## src/rtl/serial_adder_pkg.sv

```systemverilog
// rtl/serial_adder_pkg.sv - shared types and helpers for the digit-serial adder
package serial_adder_pkg;

    typedef enum logic [1:0] {
        IDLE = 2'd0,
        RUN  = 2'd1,
        DONE = 2'd2
    } state_t;

    localparam logic OP_ADD = 1'b0;
    localparam logic OP_SUB = 1'b1;

    function automatic int clog2(input int n);
        int r;
        r = 0;
        while ((1 << r) < n) begin
            r = r + 1;
        end
        return r;
    endfunction

endpackage

```

## src/rtl/digit_adder.sv

```systemverilog
// rtl/digit_adder.sv - DIGIT-bit ripple adder; also exposes the carry into its top bit
module digit_adder #(
    parameter int DIGIT = 2
) (
    input  logic [DIGIT-1:0] a,
    input  logic [DIGIT-1:0] b,
    input  logic             cin,
    output logic [DIGIT-1:0] sum,
    output logic             cout,
    output logic             ctop
);

    logic [DIGIT:0] c;

    assign c[0] = cin;

    for (genvar i = 0; i < DIGIT; i++) begin : g_bit
        full_adder u_fa (
            .a    (a[i]),
            .b    (b[i]),
            .cin  (c[i]),
            .sum  (sum[i]),
            .cout (c[i+1])
        );
    end

    assign cout = c[DIGIT];
    // carry into the top bit; for DIGIT=1 this is simply cin
    assign ctop = c[DIGIT-1];

endmodule

```

## src/rtl/full_adder.sv

```systemverilog
// rtl/full_adder.sv - one-bit full adder cell
module full_adder (
    input  logic a,
    input  logic b,
    input  logic cin,
    output logic sum,
    output logic cout
);

    assign sum  = a ^ b ^ cin;
    assign cout = (a & b) | (a & cin) | (b & cin);

endmodule

```

## src/rtl/serial_adder.sv

```systemverilog
// rtl/serial_adder.sv - digit-serial add (subtract with SERIAL_ADDER_SUB_EN) with valid/ready handshake
module serial_adder
    import serial_adder_pkg::*;
#(
    parameter int WIDTH = 8,
    parameter int DIGIT = 2
) (
    input  logic             clk,
    input  logic             rst,
    input  logic             in_valid,
    output logic             in_ready,
    input  logic [WIDTH-1:0] A,
    input  logic [WIDTH-1:0] B,
    input  logic             Cin,
`ifdef SERIAL_ADDER_SUB_EN
    input  logic             op,
`endif
    output logic             out_valid,
    input  logic             out_ready,
    output logic [WIDTH-1:0] S,
    output logic             Cout,
    output logic             V,
    output logic             busy
);

    localparam int NDIG = WIDTH / DIGIT;
    localparam int CW   = (clog2(NDIG) < 1) ? 1 : clog2(NDIG);

    if (WIDTH < 1 || DIGIT < 1 || DIGIT > WIDTH || (WIDTH % DIGIT) != 0) begin : g_bad_cfg
        $error("serial_adder: illegal WIDTH/DIGIT combination");
    end

    state_t            state, state_next;
    logic [WIDTH-1:0]  a_q, b_q;
    logic              carry;
    logic [CW-1:0]     cnt;
    logic              last;
    logic              op_in;
    logic [DIGIT-1:0]  dsum;
    logic              dcout, dtop;

`ifdef SERIAL_ADDER_SUB_EN
    assign op_in = op;
`else
    assign op_in = OP_ADD;
`endif

    assign last = (cnt == CW'(NDIG - 1));

    digit_adder #(.DIGIT(DIGIT)) u_digit (
        .a    (a_q[cnt*DIGIT +: DIGIT]),
        .b    (b_q[cnt*DIGIT +: DIGIT]),
        .cin  (carry),
        .sum  (dsum),
        .cout (dcout),
        .ctop (dtop)
    );

    always_ff @(posedge clk or posedge rst) begin
        if (rst) begin
            state <= IDLE;
        end else begin
            state <= state_next;
        end
    end

    always_comb begin
        state_next = state;
        in_ready   = 1'b0;
        out_valid  = 1'b0;
        busy       = 1'b0;
        case (state)
            IDLE: begin
                in_ready = 1'b1;
                if (in_valid) state_next = RUN;
            end
            RUN: begin
                busy = 1'b1;
                if (last) state_next = DONE;
            end
            DONE: begin
                busy      = 1'b1;
                out_valid = 1'b1;
                if (out_ready) state_next = IDLE;
            end
            default: state_next = IDLE;
        endcase
    end

    // subtraction is folded into the accept: A - B - Cin == A + ~B + ~Cin
    always_ff @(posedge clk or posedge rst) begin
        if (rst) begin
            a_q   <= '0;
            b_q   <= '0;
            carry <= 1'b0;
            cnt   <= '0;
            S     <= '0;
            Cout  <= 1'b0;
            V     <= 1'b0;
        end else begin
            case (state)
                IDLE: begin
                    if (in_valid) begin
                        a_q   <= A;
                        b_q   <= (op_in == OP_SUB) ? ~B : B;
                        carry <= (op_in == OP_SUB) ? ~Cin : Cin;
                        cnt   <= '0;
                    end
                end
                RUN: begin
                    S[cnt*DIGIT +: DIGIT] <= dsum;
                    carry <= dcout;
                    cnt   <= cnt + 1'b1;
                    if (last) begin
                        Cout <= dcout;
                        V    <= dcout ^ dtop;
                    end
                end
                default: ;
            endcase
        end
    end

endmodule

```

## config.mk

```make
export PLATFORM = asap7
export DESIGN_NAME = serial_adder
export DESIGN_NICKNAME = d
export VERILOG_FILES = /design/src/rtl/serial_adder_pkg.sv /design/src/rtl/digit_adder.sv /design/src/rtl/full_adder.sv /design/src/rtl/serial_adder.sv
export SDC_FILE = /design/constraint.sdc
export NUM_CORES = 1
export LEC_CHECK = 0
export BUFFER_PORTS_ARGS = -buffer_cell BUFx2_ASAP7_75t_R
export CORE_ASPECT_RATIO = 0.6
export CORE_UTILIZATION = 60
export CORNER = BC
export DETAILED_ROUTE_END_ITERATION = 10
export GPL_ROUTABILITY_DRIVEN = 0
export PLACE_DENSITY = 0.86
export SLEW_MARGIN = 20
export SYNTH_ARGS = -nofsm -noshare
export SYNTH_HDL_FRONTEND = slang
export SYNTH_SLANG_ARGS = --single-unit
```

## constraint.sdc

```tcl
# times in ps, capacitances in fF
create_clock -name clk -period 634 [get_ports clk]
set_input_delay 126.8 -clock clk [delete_from_list [all_inputs] [get_ports clk]]
set_output_delay 126.8 -clock clk [all_outputs]
set_load 1 [all_outputs]
```

Yosys cells after proc, flatten, opt, wreduce, memory -nomap -nowiden
Cells that the tools add are included.
{"block": "totals", "register_bits": 31, "latchBits": 0, "mem_bits_rw": 0, "mem_bits_ro": 0, "output_inout_bits": 13, "word_cells": 54, "mem_count": 0}
{"block": "op_classes", "n_addsub": 2, "mul": 0, "n_div": 0, "n_lt_le_gt_ge": 0, "n_eq_ne": 6, "shifts": 4, "mux": 12, "bitwise_logic": 15, "n_reduce_logical": 7}
{"cell": "negation 3 -> 34 bit", "n": 1}
{"cell": "variable shift 2 x 34 -> 8 bit (first input constant)", "n": 1}
{"cell": "indexed part select 2 x 34 -> 8 bit", "n": 1}
{"cell": "indexed part select 8 x 4 -> 2 bit", "n": 2}
{"cell": "bitwise mux 8 bit", "n": 1}
{"cell": "2-to-1 mux 2 bit", "n": 4}
{"cell": "AND 1 bit", "n": 6}
{"cell": "inequality test 2 bit (second input constant)", "n": 3}
{"cell": "one-hot mux 2 bit (3 select lines)", "n": 1}
{"cell": "AND reduction 2 bit", "n": 3}
{"cell": "bitwise XOR 1 bit", "n": 5}
{"cell": "equality test 2 bit (second input constant)", "n": 2}
{"cell": "2-to-1 mux 1 bit", "n": 4}
{"cell": "bitwise OR 1 bit", "n": 4}
{"cell": "one-hot mux 2 bit (2 select lines)", "n": 1}
{"cell": "AND reduction 3 bit", "n": 1}
{"cell": "adder 2 x 1 -> 2 bit (second input constant)", "n": 1}
{"cell": "equality test 2 x 1 -> 1 bit (second input constant)", "n": 1}
{"cell": "zero test 2 bit", "n": 1}
{"cell": "one-hot mux 1 bit (2 select lines)", "n": 1}
{"cell": "nonzero test 2 bit", "n": 1}
{"cell": "OR reduction 2 bit", "n": 1}

Depth between registers and ports, before layout
{"block": "logic_depth", "ltp_word": 8, "depth_mapped": 10, "mapped_depth_nobuf": 9}

By module
From an unflattened synthesis, not the netlist that was laid out.
{"block": "unflattened", "cells_unflattened": 162, "area_unflattened_um2": 24.232}
{"mod": "serial_adder", "instances": 1, "cells_per_inst": 156, "area_each_um2": 23.532, "seq_area_each_um2": 11.751}
{"mod": "full_adder", "instances": 2, "cells_per_inst": 3, "area_each_um2": 0.350, "seq_area_each_um2": 0.000}

Least setup slack after synthesis
Ideal clock, no wire load.
{"block": "synth_timing", "path_type": "flip-flop to flip-flop", "start": "register cnt[1]", "end": "register S[1]", "setup_ps": 15.1, "arrival_ps": 244.5, "t_required_ps": 618.9, "setup_slack_ps": 374.5, "path_stages_with_launch": 10, "n_path_buf": 1, "period_less_slack_ps": 259.5, "path_cell_list": "DFFASRHQNx1 -> BUFx6f -> NAND2x1 -> OA211x2 -> AO21x1 -> FAx1 -> INVx1 -> FAx1 -> AND5x1 -> AOI21x1"}
{"block": "synth_via", "elab_chain_len": 7, "elab_cells_between_ends": 15, "cone_classes": "add/sub: 1; shift: 4; mux: 1; bitwise: 9"}
{"element": "start: declaration", "line": "serial_adder.sv:36", "source": "logic [CW-1:0] cnt;"}
{"element": "start signal: assignment", "line": "serial_adder.sv:113", "source": "cnt <= cnt + 1'b1;"}
{"element": "indexed part select 8 x 4 -> 2 bit, on equally long branches", "line": "serial_adder.sv:51, serial_adder.sv:52"}
{"element": "AND 1 bit", "line": "full_adder.sv:11", "source": "assign cout = (a & b) | (a & cin) | (b & cin);"}
{"element": "bitwise OR 1 bit (2 in a row)", "line": "full_adder.sv:11"}
{"element": "bitwise XOR 1 bit", "line": "full_adder.sv:10", "source": "assign sum = a ^ b ^ cin;"}
{"element": "indexed part select 2 x 34 -> 8 bit", "line": "serial_adder.sv:111", "source": "S[cnt*DIGIT +: DIGIT] <= dsum;"}
{"element": "bitwise mux 8 bit *", "line": "serial_adder.sv:111"}
{"element": "end signal: indexed assignment", "line": "serial_adder.sv:111"}
{"element": "end: declaration", "line": "serial_adder.sv:20", "source": "output logic [WIDTH-1:0] S,"}
Mark *: on every way between the ends. The rest lies on a longest branch, timed or not.
A chain may end at the register's enable or synchronous reset.

Worst setup path in the final report
{"block": "layout_timing", "start": "register state[1]", "end": "output port busy"}
{"block": "layout_via", "elab_chain_len": 3, "elab_cells_between_ends": 4, "cone_classes": "eq/ne: 2; mux: 1; reduce/logical: 1"}
{"element": "start: declaration", "line": "serial_adder.sv:33", "source": "state_t state, state_next;"}
{"element": "start signal: assignment", "line": "serial_adder.sv:63", "source": "state <= state_next;"}
{"element": "equality test 2 bit or equality test 2 x 1 -> 1 bit (tied branches)", "line": "serial_adder.sv:72", "source": "case (state)"}
{"element": "OR reduction 2 bit (no line) *"}
{"element": "2-to-1 mux 1 bit *", "line": "serial_adder.sv:72"}
{"element": "end: declaration", "line": "serial_adder.sv:23", "source": "output logic busy"}
Marks and branches as above.

==> flow_metrics.env <==
export IMPL_status="finished clean"
export IMPL_arrival_ps=202
export IMPL_skew_ps=3.85
export IMPL_cts_sinks=31
export IMPL_worst_pin_slew_ps=194
export IMPL_hold_class="register to register"
export IMPL_ys_top_cells_by_area="DFFASRHQNx1, NAND2x1, OA21x2"
export IMPL_post_synth_top_count_cell="DFFASRHQNx1"
export IMPL_post_dp_hpwl_um=321
export IMPL_p_leak_uw=0.0137
export IMPL_place_ws_ps=319
export IMPL_total_power_uw=479
export IMPL_crit_path_max_fanout=16
export IMPL_timing_rr_end="S[5]"
export IMPL_slew_violations=0
export IMPL_antenna_left=0
export IMPL_p_comb_share_pct=51.4
export IMPL_wire_per_inst_um=1.67
export IMPL_num_vias=1675
export IMPL_pwr_share_seq_pct=37.9
export IMPL_dieArea_um2=72.3
export IMPL_ctsResizeCount=0
export IMPL_num_antenna_cells=0
export IMPL_fmax_mhz=3040
export IMPL_drtIter0Drc=57
export IMPL_netlist_area_leader_share_pct=47.0
export IMPL_drt_first_pass_iters=3
export IMPL_yosys_warnings=1
export IMPL_fin_ws_ps=305
export IMPL_power_frac_clock_pct=10.7
export IMPL_p_sw_share_pct=41.1
export IMPL_io_pin_count=34
export IMPL_power_density_mw_per_mm2=16700
export IMPL_path_delay_family="flip-flops"
export IMPL_ys_seq_area_share_pct=47.0
export IMPL_synth_cells=162
export IMPL_r2r_cells=8
export IMPL_synth_seq_cells=31
export IMPL_period_needed_ps=329
export IMPL_synth_cell_types=31
export IMPL_die_y_um=7
export IMPL_setup_viol=0
export IMPL_cpPeakStageDelay_ps=88
export IMPL_cts_root_buf="BUFx2"
export IMPL_nets=243
export IMPL_crit_buf_inv=2
export IMPL_hold_buffers=0
export IMPL_async_flop_share_pct=100
export IMPL_ff2ff_setup_slack_ps=309
export IMPL_grt_remaining_overflow=0
export IMPL_cts_buffer_depth=2
export IMPL_clk_pin_slew_worst_paths_ps=23
export IMPL_r2r_start="cnt[1]"
export IMPL_switchingPower_uw=197
export IMPL_clkLatencyLatePin_ps=39
export IMPL_syn_cell_area_um2=25.0
export IMPL_slew_headroom_pct=39.2
export IMPL_die_w_um=10.3
export IMPL_min_path_cells=1
export IMPL_hp_start="S[2]"
export IMPL_initial_core_util_pct=62.3
export IMPL_fin_setup_tns_ps=0
export IMPL_intPower_uw=282
export IMPL_ys_flop_type="DFFASRHQNx1"
export IMPL_num_rows=18
export IMPL_track_usage_pct=8.01
export IMPL_cp_slowest_cell="DFFASRHQNx1"
export IMPL_grt_max_degree=33
export IMPL_drive_gt1_share_pct=34.8
export IMPL_synth_commonest_cells="DFFASRHQNx1, NAND2x1, INVx1"
export IMPL_cts_tree="done"
export IMPL_hold_viol_final=0
export IMPL_crit_path_start_kind="register"
export IMPL_critPathKind="register to output pin"
export IMPL_portBuffers=33
export IMPL_max_cap_viol_count=0
export IMPL_routed_wl_um=430
export IMPL_cts_buffers_inserted=5
export IMPL_cts_htree_levels=2
export IMPL_crit_chain="INVx2 -> AND2x2 -> OR2x2 -> BUFx2"
export IMPL_min_to="S[2]"
export IMPL_synth_largest_area_cell="DFFASRHQNx1"
export IMPL_crit_path_end_kind="output pin"
export IMPL_fin_crit_sh_pct=51.9
export IMPL_vias_per_cell=6.52
export IMPL_area_growth_pct=14.8
export IMPL_cts_setup_buffers=0
export IMPL_vdd_drop_max_mv=4.49
export IMPL_postLayoutCoreUtil_pct=71.5
export IMPL_grt_pass1_vias=1590
export IMPL_grt_pass1_wl_um=730
export IMPL_rsz0062_at_grt="no"
export IMPL_worstPathRequired_ps=507
export IMPL_coreArea_um2=40.2
export IMPL_drc=0
export IMPL_avgSynthCellArea_um2=0.154
-- worst max path at each step --
stage                        start    to  slack (ps)  depth (start not counted)
after global routing      state[1]  busy         297                          4
after global placement      cnt[1]  S[3]         335                          8
after detailed placement    cnt[1]  S[1]         319                          8
after CTS                 state[1]  busy         306                          4
after floorplan             cnt[1]  S[1]         374                          9
final                     state[1]  busy         305                          4
-- cells in the final DEF, fill, tap and decap left out, types with 2 or more instances in the layout --
master	n
OR4x1	3
OA211x2	4
INVx4	2
AND3x1	3
NAND2x1	20
AND5x1	6
INVx2	3
TIEHIx1	31
AND4x1	4
BUFx2	38
OA21x2	16
FAx1	2
INVx1	19
OR2x2	5
DFFASRHQNx1	31
AO21x1	5
AND2x2	3
AOI21x1	11
OAI21x1	5
-- through the flow --
| stage | instances | instance area (um2) | hold slack (ps) |
|---|---|---|---|
| 6_report | 257 | 28.7 | 39.3 |
| 5_1_grt | 257 | 28.7 | 40.2 |
| 4_1_cts | 257 | 28.7 | 39.8 |
| 3_5_place_dp | 249 | 27.9 | 39.7 |
| 3_3_place_gp | 249 | 27.9 | 39.3 |
| 2_1_floorplan | 192 | 26.3 | 38.1 |
-- state kept, by name, indices dropped and copies added, names as in the netlist --
name and flops:
Cout 1, carry 1, S 8, b_q 8, cnt 2, a_q 8, V 1, state 2
-- worst reg2reg max path, stage by stage, from the launching register on --
cell,delay [ps]
DFFASRHQNx1,92
INVx2,39
OAI21x1,19
AO21x1,21
FAx1,21
INVx1,15
FAx1,60
AND5x1,35
AOI21x1,9
-- kinds of logic (layout without fill, tap and decap cells) --
logic type / Yosys count / count (layout) / synth area share [%]
adder cells (fa/ha/maj): 2 / 2 / 1.63
AND/OR/NAND/NOR: 48 / 48 / 19.1
other: 1 / 31 / 0.175
buffers and inverters: 35 / 64 / 12.0
AO/OA/AOI/OAI: 44 / 44 / 19.5
XOR/XNOR: 1 / 1 / 0.641
flip-flops: 31 / 31 / 47.0
-- area by class of cell --
type / count / area [um2]
sequential: 31 / 11.8
clock inverter: 2 / 0.175
tie: 31 / 1.36
multi-input combinational: 95 / 10.2
timing repair buffer: 33 / 2.41
tap: 36 / 1.05
fill: 212 / 11.5
inverter: 23 / 1.15
clock buffer: 6 / 0.598
-- routing by layer --
metal  track usage (%)  wire length (um)  vias up
M7                   0                 0        -
M6                   0                 0        0
M5                2.64                18        0
M4                4.61                60       23
M3                14.9               203      138
M2                17.5               149      893
M1                   -                 -      621
-- power groups by stage --
stage / clock, uW / sequential (uW) / combinational (uW)
after floorplan: 0 / 162 / 254
after global placement: 0 / 182 / 239
final: 51.2 / 181 / 246
after CTS: 51.7 / 181 / 245
after global routing: 54.4 / 184 / 256
after detailed placement: 0 / 184 / 244
(Power assumes the default switching activity.)
